## src/rtl/click_conditioner_pkg.sv

```systemverilog
// Shared FSM encodings and held-count helpers for click_conditioner.
package click_conditioner_pkg;

    localparam logic [1:0] IDLE        = 2'd0;
    localparam logic [1:0] DEB_PRESS   = 2'd1;
    localparam logic [1:0] HELD        = 2'd2;
    localparam logic [1:0] DEB_RELEASE = 2'd3;

    localparam int unsigned HELD_W = 4;
    localparam logic [HELD_W-1:0] HELD_MAX = '1;

    function automatic logic [HELD_W-1:0] held_sat_inc(input logic [HELD_W-1:0] v);
        return (v == HELD_MAX) ? v : v + 1'b1;
    endfunction

endpackage

```

## src/rtl/click_conditioner_sync_2ff.sv

```systemverilog
// Two-flop synchronizer with asynchronous reset to a configurable value.
module sync_2ff #(
    parameter int unsigned       WIDTH   = 1,
    parameter logic [WIDTH-1:0]  RST_VAL = '0
) (
    input  logic             clk,
    input  logic             rst,
    input  logic [WIDTH-1:0] d,
    output logic [WIDTH-1:0] q
);

    logic [WIDTH-1:0] meta;

    always_ff @(posedge clk or posedge rst) begin
        if (rst) begin
            meta <= RST_VAL;
            q    <= RST_VAL;
        end else begin
            meta <= d;
            q    <= meta;
        end
    end

endmodule

```

## src/rtl/click_conditioner.sv

```systemverilog
// Debounces a raw push-button into a one-cycle click pulse plus debounced level.
// Optional auto-repeat while held is compiled in with CLICK_AUTOREPEAT_EN.
module click_conditioner
    import click_conditioner_pkg::*;
#(
    parameter int unsigned DEBOUNCE_CYCLES = 4,
    parameter int unsigned CNT_W           = 8,
    parameter int unsigned REPEAT_DELAY    = 32,
    parameter int unsigned REPEAT_PERIOD   = 8
) (
    input  logic              clk,
    input  logic              rst,
    input  logic              btn_raw,
    input  logic              enable,
    output logic              click,
    output logic              pressed,
    output logic [HELD_W-1:0] held_n
);

    if (DEBOUNCE_CYCLES < 1 || (1 << CNT_W) <= DEBOUNCE_CYCLES ||
        (1 << CNT_W) <= REPEAT_DELAY || REPEAT_PERIOD < 1 ||
        REPEAT_PERIOD > REPEAT_DELAY) begin : g_bad_cfg
        $error("click_conditioner: illegal parameter combination");
    end

    localparam logic [CNT_W-1:0] DEB_LAST = CNT_W'(DEBOUNCE_CYCLES - 1);

    logic btn_s;
    logic rst_hold;

    sync_2ff #(.WIDTH(1), .RST_VAL(1'b0)) u_btn_sync (
        .clk (clk),
        .rst (rst),
        .d   (btn_raw),
        .q   (btn_s)
    );

    // Held high for two edges after rst falls, so state leaves reset synchronously.
    sync_2ff #(.WIDTH(1), .RST_VAL(1'b1)) u_rst_sync (
        .clk (clk),
        .rst (rst),
        .d   (1'b0),
        .q   (rst_hold)
    );

    logic [1:0]        state, state_n;
    logic [CNT_W-1:0]  cnt, cnt_n;
    logic              click_n, pressed_n;
    logic [HELD_W-1:0] held_n_n;
    logic              do_accept, do_release;

`ifdef CLICK_AUTOREPEAT_EN
    localparam logic [CNT_W-1:0] REP_LAST   = CNT_W'(REPEAT_DELAY - 1);
    localparam logic [CNT_W-1:0] REP_RELOAD = CNT_W'(REPEAT_DELAY - REPEAT_PERIOD);

    logic             armed, armed_n;
    logic [CNT_W-1:0] rep_cnt, rep_cnt_n;

    always_ff @(posedge clk or posedge rst) begin
        if (rst) begin
            armed   <= 1'b0;
            rep_cnt <= '0;
        end else begin
            armed   <= armed_n;
            rep_cnt <= rep_cnt_n;
        end
    end
`endif

    // With DEBOUNCE_CYCLES==1 the first differing sample is already the last one.
    always_comb begin
        do_accept  = 1'b0;
        do_release = 1'b0;
        case (state)
            IDLE:        do_accept  = btn_s && (DEBOUNCE_CYCLES == 1);
            DEB_PRESS:   do_accept  = btn_s && (cnt == DEB_LAST);
            HELD:        do_release = !btn_s && (DEBOUNCE_CYCLES == 1);
            DEB_RELEASE: do_release = !btn_s && (cnt == DEB_LAST);
        endcase
    end

    always_comb begin
        state_n   = state;
        cnt_n     = cnt;
        click_n   = 1'b0;
        pressed_n = pressed;
        held_n_n  = held_n;
`ifdef CLICK_AUTOREPEAT_EN
        armed_n   = armed;
        rep_cnt_n = rep_cnt;
`endif

        case (state)
            IDLE: if (btn_s) begin
                state_n = DEB_PRESS;
                cnt_n   = CNT_W'(1);
            end
            DEB_PRESS: if (!btn_s) begin
                state_n = IDLE;
                cnt_n   = '0;
            end else begin
                cnt_n = cnt + 1'b1;
            end
            HELD: if (!btn_s) begin
                state_n = DEB_RELEASE;
                cnt_n   = CNT_W'(1);
            end
            DEB_RELEASE: if (btn_s) begin
                state_n = HELD;
                cnt_n   = '0;
            end else begin
                cnt_n = cnt + 1'b1;
            end
        endcase

`ifdef CLICK_AUTOREPEAT_EN
        // Repeat counter only advances on stable HELD cycles; DEB_RELEASE leaves it frozen.
        if (state == HELD && btn_s && armed) begin
            if (rep_cnt == REP_LAST) begin
                rep_cnt_n = REP_RELOAD;
                click_n   = enable;
                if (enable)
                    held_n_n = held_sat_inc(held_n);
            end else begin
                rep_cnt_n = rep_cnt + 1'b1;
            end
        end
`endif

        if (do_accept) begin
            state_n   = HELD;
            cnt_n     = '0;
            pressed_n = 1'b1;
            click_n   = enable;
            held_n_n  = HELD_W'(enable);
`ifdef CLICK_AUTOREPEAT_EN
            armed_n   = enable;
            rep_cnt_n = '0;
`endif
        end

        if (do_release) begin
            state_n   = IDLE;
            cnt_n     = '0;
            pressed_n = 1'b0;
            held_n_n  = '0;
`ifdef CLICK_AUTOREPEAT_EN
            armed_n   = 1'b0;
            rep_cnt_n = '0;
`endif
        end

        if (rst_hold) begin
            state_n   = IDLE;
            cnt_n     = '0;
            click_n   = 1'b0;
            pressed_n = 1'b0;
            held_n_n  = '0;
`ifdef CLICK_AUTOREPEAT_EN
            armed_n   = 1'b0;
            rep_cnt_n = '0;
`endif
        end
    end

    always_ff @(posedge clk or posedge rst) begin
        if (rst) begin
            state   <= IDLE;
            cnt     <= '0;
            click   <= 1'b0;
            pressed <= 1'b0;
            held_n  <= '0;
        end else begin
            state   <= state_n;
            cnt     <= cnt_n;
            click   <= click_n;
            pressed <= pressed_n;
            held_n  <= held_n_n;
        end
    end

endmodule

```

## config.mk

```make
export PLATFORM = ihp-sg13g2
export DESIGN_NAME = click_conditioner
export DESIGN_NICKNAME = d
export VERILOG_FILES = /design/src/rtl/click_conditioner_pkg.sv /design/src/rtl/click_conditioner_sync_2ff.sv /design/src/rtl/click_conditioner.sv
export SDC_FILE = /design/constraint.sdc
export NUM_CORES = 1
export LEC_CHECK = 0
export CORE_AREA = 18 18 81 84
export CTS_CLUSTER_DIAMETER = 200
export DETAILED_ROUTE_END_ITERATION = 16
export DIE_AREA = 0 0 99 102
export DONT_BUFFER_PORTS = 1
export PLACE_DENSITY = 0.7
export SKIP_LAST_GASP = 1
export SYNTH_ARGS = -nofsm -noshare
export SYNTH_HDL_FRONTEND = slang
export SYNTH_SLANG_ARGS = --single-unit
```

## constraint.sdc

```tcl
create_clock -name clk -period 1 [get_ports clk]
set_input_delay 0.2 -clock clk [delete_from_list [all_inputs] [get_ports clk]]
set_output_delay 0.2 -clock clk [all_outputs]
set_load 0.01 [all_outputs]
```

==> results of run 1 <==
-- repair_timing --
item / 4_1_cts / 5_1_grt
hold endpoints to repair: 0 / 1
setup buffers: 0 / 4
resized for setup: 0 / 10
hold buffers: 0 / 1
endpoints found under the setup margin: 0 / 7
-- cells by family after synthesis --
group	after synthesis	share of synthesized area [%]
AOI/OAI and AO/OA	15	8.592
muxes	3	3.265
buffers and inverters	12	5.550
DFF	17	49.95
and+or+nand+nor	50	29.16
other	2	0.8706
xor gates and xnor gates	3	2.612
-- synth_stat cells (all sizes together) --
cell type	n
a21o	1
a21oi	5
a22oi	2
and2	3
and3	1
and4	1
buf	6
dfrbpq	17
inv	6
mux2	3
nand2	11
nand2b	3
nand3	2
nand3b	2
nand4	8
nor2	7
nor2b	2
nor3	3
nor4	1
o21ai	7
or2	3
or3	1
or4	2
tiehi	1
tielo	1
xnor2	2
xor2	1
-- power groups by stage --
stage          Clock (uW)  Sequential [uW]  Combinational [uW]
6_report              266              934                70.8
3_3_place_gp            0              946                63.4
5_1_grt               310              932                80.0
4_1_cts               279              931                64.6
3_5_place_dp            0              946                64.1
2_1_floorplan           0              948                42.3
-- worst max-delay path by stage --
stage            startpoint  slack, ns  cells past startpoint         to
6_report             cnt[2]       0.03                      5    pressed
4_1_cts              cnt[0]      0.009                      5  held_n[0]
2_1_floorplan        cnt[0]       0.03                      4    pressed
3_3_place_gp   u_btn_sync.q       0.07                      4     cnt[3]
5_1_grt              cnt[1]      -0.04                      5    pressed
3_5_place_dp         cnt[0]       0.02                      5  held_n[0]
-- placed cells by master, fill, tap and decap left out, types with 3 or more instances in the layout --
cell      Yosys  layout
nor3_1        3       3
nand2b_1      3       3
tielo         1       3
dfrbpq_2      0       4
and2_1        3       3
nor2_1        6       5
a21oi_1       5       5
nand2_1      11      11
nand4_1       8       8
o21ai_1       7       7
inv_1         6       9
buf_2         0      10
mux2_1        3       3
buf_1         5      17
dfrbpq_1     17      13
-- per-stage QoR --
stage / total power (uW) / setup TNS (ns)
after floorplan: 990.5 / 0
after global placement: 1009 / 0
after detailed placement: 1010 / 0
after CTS: 1275 / 0
after global routing: 1322 / -0.06652
final: 1270 / 0
-- layer usage --
metal	vias up	GRT usage [%]	share of wire, %
Metal5	-	0	0
Metal4	0	0	8.2
Metal3	43	6.280	40
Metal2	350	11.47	52
Metal1	415	-	-
-- layout make-up --
cell class                      instances  area, um^2
Fill cell                             239        2130
Sequential cell                        17       840.1
Multi-Input combinational cell         71       731.2
Timing Repair Buffer                   23       185.1
Clock buffer                            5       45.36
Inverter                                6       32.66
Tie cell                                4       29.03
Clock inverter                          3       16.33
-- flip-flops by register name, summed over array words and instances, names as in the netlist --
register and flops:
held_n 1, u_rst_sync.meta 1, cnt 8, u_btn_sync.q 1, pressed 1, state 2, click 1, u_rst_sync.q 1
u_btn_sync.meta 1
==> results list, run 1 <==
- The slowest stage of the critical path is the nor4_2 cell.
* Sink Count: 17
* Detailed Route Iter0 Violations: 81
- Cell area after synthesis: 0.001667 mm^2
- For this floorplan the total number of well-tap instances is 0.
- In this run the power spent charging and discharging nets is about 210 uW.
- Endpoint required time on the critical path: 1.08 ns
* Pins over their fanout limit: 0
- Max-slew violation count: 0
- Standard cell area after detailed placement: ~0.0018 mm^2
- Distinct cells, synth: 31
- Maximum capacitance violations: 0
- The number of global-route vias before repair came to around 750.
- Synth warn: 1
- Crit path max fanout: 2
- Initial antenna violation count: 0
- Average wire per cell in the routed design: about 22 um
* Area grow syn2layout: 12.73%
- Slack of the worst reg-to-reg path: around 0.033 ns
- The worst setup path is launched from a flip-flop.
- Headroom to the max-slew limit came out at between 90% and 100%.
- After clock tree synthesis, the clock-pin slew on the worst setup and hold paths is about 0.050 ns.
- The routed layout has between 800 and 900 vias.
- Yosys top cell area share: approximately half
- The total area inside the core boundary comes to about 0.004 mm^2.
- 0 antenna diodes ended up in the layout.
* Number of buffers added by the clock tree synthesis step: 5
* Buffering stage count on the worst path with inverters included: 1
* Number of endpoints failing setup at the final stage: 0
* Worst min-delay path category: input pin to asynchronous set/reset pin
- The die covers slightly above 0.01 mm^2.
- Clock Tree Root: buf_2
- The count of buffers added on input and output ports is 0.
- Sequential cells account for 73.5% of the total power.
- Skew-Pair Late Insertion Delay: 0.19 ns
- The flow ran to the end, and the final reports show no timing, DRC or antenna violations.
* Fraction of layout cells with a size suffix above 1: around 16%
- The largest single stage delay on the critical path is 0.19 ns.
* Placer Congestion: approximately 0.48
- First-pass GRT wire length: 4579 um
- The number of placed instances, taps included, is ~120.
- GR Overflow Total: 0
- The startpoint identified for the worst register-to-register timing path is cnt[2].
* Crit. End Element: flip-flop
- Leading cell types by total area after synthesis: dfrbpq_1 50%, nand4_1 5.2%, nand2_1 4.8%
- Post-route insts no fill: approximately 130
- Post-route antenna net violation count: 0
- Detailed placement ended at an HPWL of 2129 um.
- Slew at the pin with the worst max-slew slack: approximately 0.23 ns
- R2r worst-path depth: 5
- For the final database, setup skew stands at roughly 0.0053 ns.
- Global routing used 4.307% of the available tracks.
- On the final layout, the worst hold slack is about 0.16 ns.
- Clock period minus final worst setup slack: 0.9672 ns
* Fraction of power consumed by the clock network: a little over a fifth
- Combinational logic is responsible for 5.6% of the overall power.
- Worst voltage drop across the vdd grid: between 2 and 3 mV
* Portion of the clock cycle consumed by the worst path in the final layout: between 90 and 100%
- After the last flow step, the layout net total stands at between 100 and 150.
- Achievable Freq: between 1 and 1.5 GHz
- The internal portion of the total power is 1060 uW.
* Share of the yosys chip area belonging to registers: approximately half
- The hold violation count in the final report was 0.
- The floorplan has 17 rows.
* Die span in x: roughly 99 um
- In this run switching power makes up around 17% of total power.
- Floorplan die height: 102 um
- Critical path cell sequence: nand3b_1, nor4_2, buf_1, mux2_1, nand2b_1
- At the end of the flow the core is filled with cells to ~47%.
- DRC: 0
- Buffers from clock root to sink, at most: 2
- Overall routed net length: between 2000 and 3000 um
- After detailed routing, the Metal4 layer carries 230 um of wire.
* TritonCTS clock tree: built
- Of all cell types, the one taking the most synthesized area is dfrbpq_1.
* Worst path arrival time: between 1 and 1.5 ns
- Largest net degree at the start of global routing: 9
- 10 I/O pins were placed.
- Once the floorplan was initialized, standard cells occupied between 40 and 50% of the core.
- Synthesis produced 102 cells.
- Post-detailed-route via-to-cell ratio: 6.264
- Dividing total power by cell area gives a power density of 675.9 mW/mm^2.
- Setup repair after global routing could not meet its margin everywhere.
* Total of flip-flops plus latches after synthesis: 17
* Routed length on Metal2: approximately 1500 um
- In this run the critical register-to-register path is captured at pressed.
- For this design the static power due to leakage is 0.1406 uW.
* H-tree depth reported by CTS: 2
- Timing analysis after detailed placement gives a worst setup slack of around 0.024 ns.
* Avg Inst Size Synth: about 16 um^2
* Routed length on Metal3: approximately 1100 um
- The finished cells cover roughly 0.0019 mm^2.
- The cell family contributing the most delay on the critical path is simple AND/OR/NAND/NOR gates.
- The critical path is of the flip-flop to flip-flop type.
* DR pass1 iterations: 4
* Post-route worst setup slack: 0.03277 ns
Power figures use the tool's default switching activity.
==> run 2, diff against run 1 <==
--- a/config.mk
+++ b/config.mk
@@ -5,12 +5,15 @@
 export SDC_FILE = /design/constraint.sdc
 export NUM_CORES = 1
 export LEC_CHECK = 0
+export CELL_PAD_IN_SITES_DETAIL_PLACEMENT = 1
+export CELL_PAD_IN_SITES_GLOBAL_PLACEMENT = 1
 export CORE_AREA = 18 18 81 84
 export CTS_CLUSTER_DIAMETER = 200
 export DETAILED_ROUTE_END_ITERATION = 16
 export DIE_AREA = 0 0 99 102
 export DONT_BUFFER_PORTS = 1
-export PLACE_DENSITY = 0.7
+export PLACE_DENSITY = 0.83
+export RECOVER_POWER = 25
 export SKIP_LAST_GASP = 1
 export SYNTH_ARGS = -nofsm -noshare
 export SYNTH_HDL_FRONTEND = slang
==> results list, run 2 (synthesized netlist as in run 1, its figures left out) <==
- Number of buffers added by the clock tree synthesis step: 5 (unchanged)
- Number of filler instances in the final layout: 290 (was 239)
- Total area of sequential cells: 840.1 um^2 (unchanged)
* First-pass GRT wire length: 5306 um (was 4579 um)
* Well tap count: 0 (unchanged)
* Sw frac: 17.90% (was 16.55%)
* Utilization after layout: 48.69% (was 46.88%)
* Max-slew violation count: 0 (unchanged)
- The endpoint of the worst register-to-register path is held_n[0] (was pressed).
- The headroom to the max-slew limit was 90.40% (was 90.70%).
- The overall die height is 102 um (unchanged).
- The portion of total power attributed to sequential cells was 71.7% (was 73.5%).
- Largest registers in the final layout: cnt: 8 flops, state: 2 flops (unchanged)
- Worst min-delay path category: input pin to flip-flop (was input pin to asynchronous set/reset pin)
- Power density over the cells: 665.4 mW/mm^2 (was 675.9 mW/mm^2)
- Post-route antenna net violation count: 0 (unchanged)
* Capture point of the worst path: held_n[0] (was pressed)
- The number of antenna diodes is 0 (unchanged).
- R2r worst-path depth: 5 (unchanged)
- Worst voltage drop across the vdd grid: 11.54 mV (was 2.954 mV)
- Placed cells: 120 (was 116)
* Endpoint required time on the critical path: 1.06 ns (was 1.08 ns)
- The worst-case register-to-register setup slack is 0.002 ns (was 0.03 ns).
- The total of buffers placed on input and output ports came to 0 (unchanged).
- Final Hold Slack: 0.03603 ns (was 0.1647 ns)
* Total power: 1299 uW (was 1270 uW)
* Post-detailed-route via-to-cell ratio: 6.459 (was 6.264)
- The layout cell share with drive strength beyond 1 is 17.04% (was 15.50%).
- The global-route total usage across every layer came to 4.954% (was 4.307%).
- Cell area after layout: 0.001952 mm^2 (was 0.001880 mm^2)
* Static leakage: 0.1225 uW (was 0.1406 uW)
* DR pass1 iterations: 4 (unchanged)
- Via count of the first global-routing pass: 849 (was 745)
* Result of the run: completed (unchanged)
- The overall die width came to 99 um (unchanged).
- Maximum capacitance violations: 0 (unchanged)
- The endpoint kind of the worst setup timing path is a flip-flop (unchanged).
* Crit path max fanout: 5 (was 2)
- Slew at the pin with the worst max-slew slack: 0.2407 ns (was 0.2332 ns)
- The placer congestion estimate is 0.4682 (was 0.4753).
- Initial core utilization: 41.58% (unchanged)
- The clock network latency to the later pin of the worst-skew pair came to 0.20 ns (was 0.19 ns).
- Most frequent cells in the layout: 22 x buf_1, 13 x dfrbpq_1, 11 x nand2_1 (was 17 x buf_1, 13 x dfrbpq_1, 11 x nand2_1)
* Number of endpoints failing setup at the final stage: 0 (unchanged)
- The number of sinks on the clock net came to 17 (unchanged).
* Critical Path Source: cnt[1] (was cnt[2])
- Clock Tree Root: buf_2 (unchanged)
* TritonCTS clock tree: built (unchanged)
- Combined area of the multi-input logic cells: 736.6 um^2 (was 731.2 um^2)
- Ports: 10 (unchanged)
* Area enclosed by the die boundary: 0.01010 mm^2 (unchanged)
- The aggregate routed wire length was 3652 um (was 2818 um).
- H-tree depth reported by CTS: 2 (unchanged)
- The DRC violation count after routing is 0 (unchanged).
- The internal power is 1066 uW (was 1060 uW).
* Average wire per cell in the routed design: 27.05 um (was 21.84 um)
- The final critical-path share of the clock period is 99.80% (was 96.72%).
- The relative contribution of combinational cells to total power was 6.7% (was 5.6%).
- Crit Reg-Reg Startpoint: cnt[1] (was cnt[2])
- Half-perimeter wire length after detailed placement: 2496 um (was 2129 um)
- The part of the total power dissipated in the clock network is 21.5% (was 20.9%).
* Count of nets after finishing: 138 (was 132)
- The placed standard-cell area came to 0.001787 mm^2 (was 0.001753 mm^2).
* Clock period minus final worst setup slack: 0.9980 ns (was 0.9672 ns)
- Biggest register: cnt (unchanged)
- The arrival time of data at the critical path endpoint was 1.06 ns (was 1.05 ns).
* Category of the worst setup path launch point: flip-flop (unchanged)
- Flip-flop count of the largest register after layout: 8 (unchanged)
- The final setup skew is 0.01897 ns (was 0.005337 ns).
- Post-route insts no fill: 135 (was 129)
* Area grow syn2layout: 17.08% (was 12.73%)
- Setup repair after global routing missed its margin: yes (unchanged)
- The violation count after the first detailed-routing iteration was 83 (was 81).
- The type of the worst setup path was flip-flop to flip-flop (unchanged).
- The cell row count was 17 (unchanged).
- Initial antenna violation count: 0 (unchanged)
- The most common library cell in the layout ignoring fill and taps is buf_1 (unchanged).
- Pins over their fanout limit: 0 (unchanged)
- GR Overflow Total: 0 (unchanged)
- Hold violation count in the final report: 0 (unchanged)
* Core area: 0.004010 mm^2 (unchanged)
- The clock-pin slew reported for the worst setup and hold paths after clock tree synthesis was 0.08 ns (was 0.05 ns).
* P_sw: 232.5 uW (was 210.3 uW)
- Achievable Freq: 1.002 GHz (was 1.034 GHz)
- Largest net degree at the start of global routing: 9 (unchanged)
- Buffers from clock root to sink, at most: 2 (unchanged)
- Via count: 872 (was 808)
run 2: through the flow:
step | setup slack, ns | TNS [ns]
6_report | 0.001990 | 0
5_1_grt | -0.08052 | -0.2909
4_1_cts | 0.007880 | 0
3_5_place_dp | -0.01843 | -0.01843
3_3_place_gp | 0.01374 | 0
2_1_floorplan | 0.02922 | 0
run 2: power by group through the flow:
stage / clock, uW / combinational (uW) / sequential (uW)
2_1_floorplan: 0 / 42.3 / 948
3_3_place_gp: 0 / 67.8 / 945
3_5_place_dp: 0 / 72.1 / 945
4_1_cts: 281 / 76.0 / 930
5_1_grt: 319 / 96.2 / 931
6_report: 280 / 87.4 / 932
run 2: area by class of cell:
type                            count  share of cell area, %
Clock buffer                        5                  2.323
Clock inverter                      3                 0.8364
Inverter                            6                  1.673
Multi-Input combinational cell     71                  37.73
Sequential cell                    17                  43.03
Tie cell                            4                  1.487
Timing Repair Buffer               29                  12.92
run 2: worst max-delay path: stages, from the launching register on:
cell and delay (ns):
dfrbpq_2 0.21, nand3b_1 0.12, nor4_2 0.21, buf_2 0.15
a22oi_1 0.06, o21ai_1 0.09
run 2: how the worst min path moves through the flow:
stage | start | endpoint | slack [ns] | depth (start not counted)
CTS | btn_raw | u_btn_sync.meta | 0.03 | 0
floorplan | u_btn_sync.meta | u_btn_sync.q | 0.18 | 0
global placement | u_btn_sync.meta | u_btn_sync.q | 0.18 | 0
detailed placement | u_rst_sync.meta | u_rst_sync.q | 0.18 | 0
finish | btn_raw | u_btn_sync.meta | 0.04 | 0
global route | btn_raw | u_btn_sync.meta | 0.002 | 0
run 2: repair_timing:
action | CTS | global route
pin swaps | 0 | 5
endpoints found under the setup margin | 3 | 9
setup buffers | 3 | 4
hold buffers | 0 | 0
resized for setup | 1 | 12
run 2: layer usage:
metal	vias up	track usage [%]	wire, um
Metal1	424	-	-
Metal2	419	13.35	2005
Metal3	29	7.098	1422
Metal4	0	0	224
Metal5	-	0	0
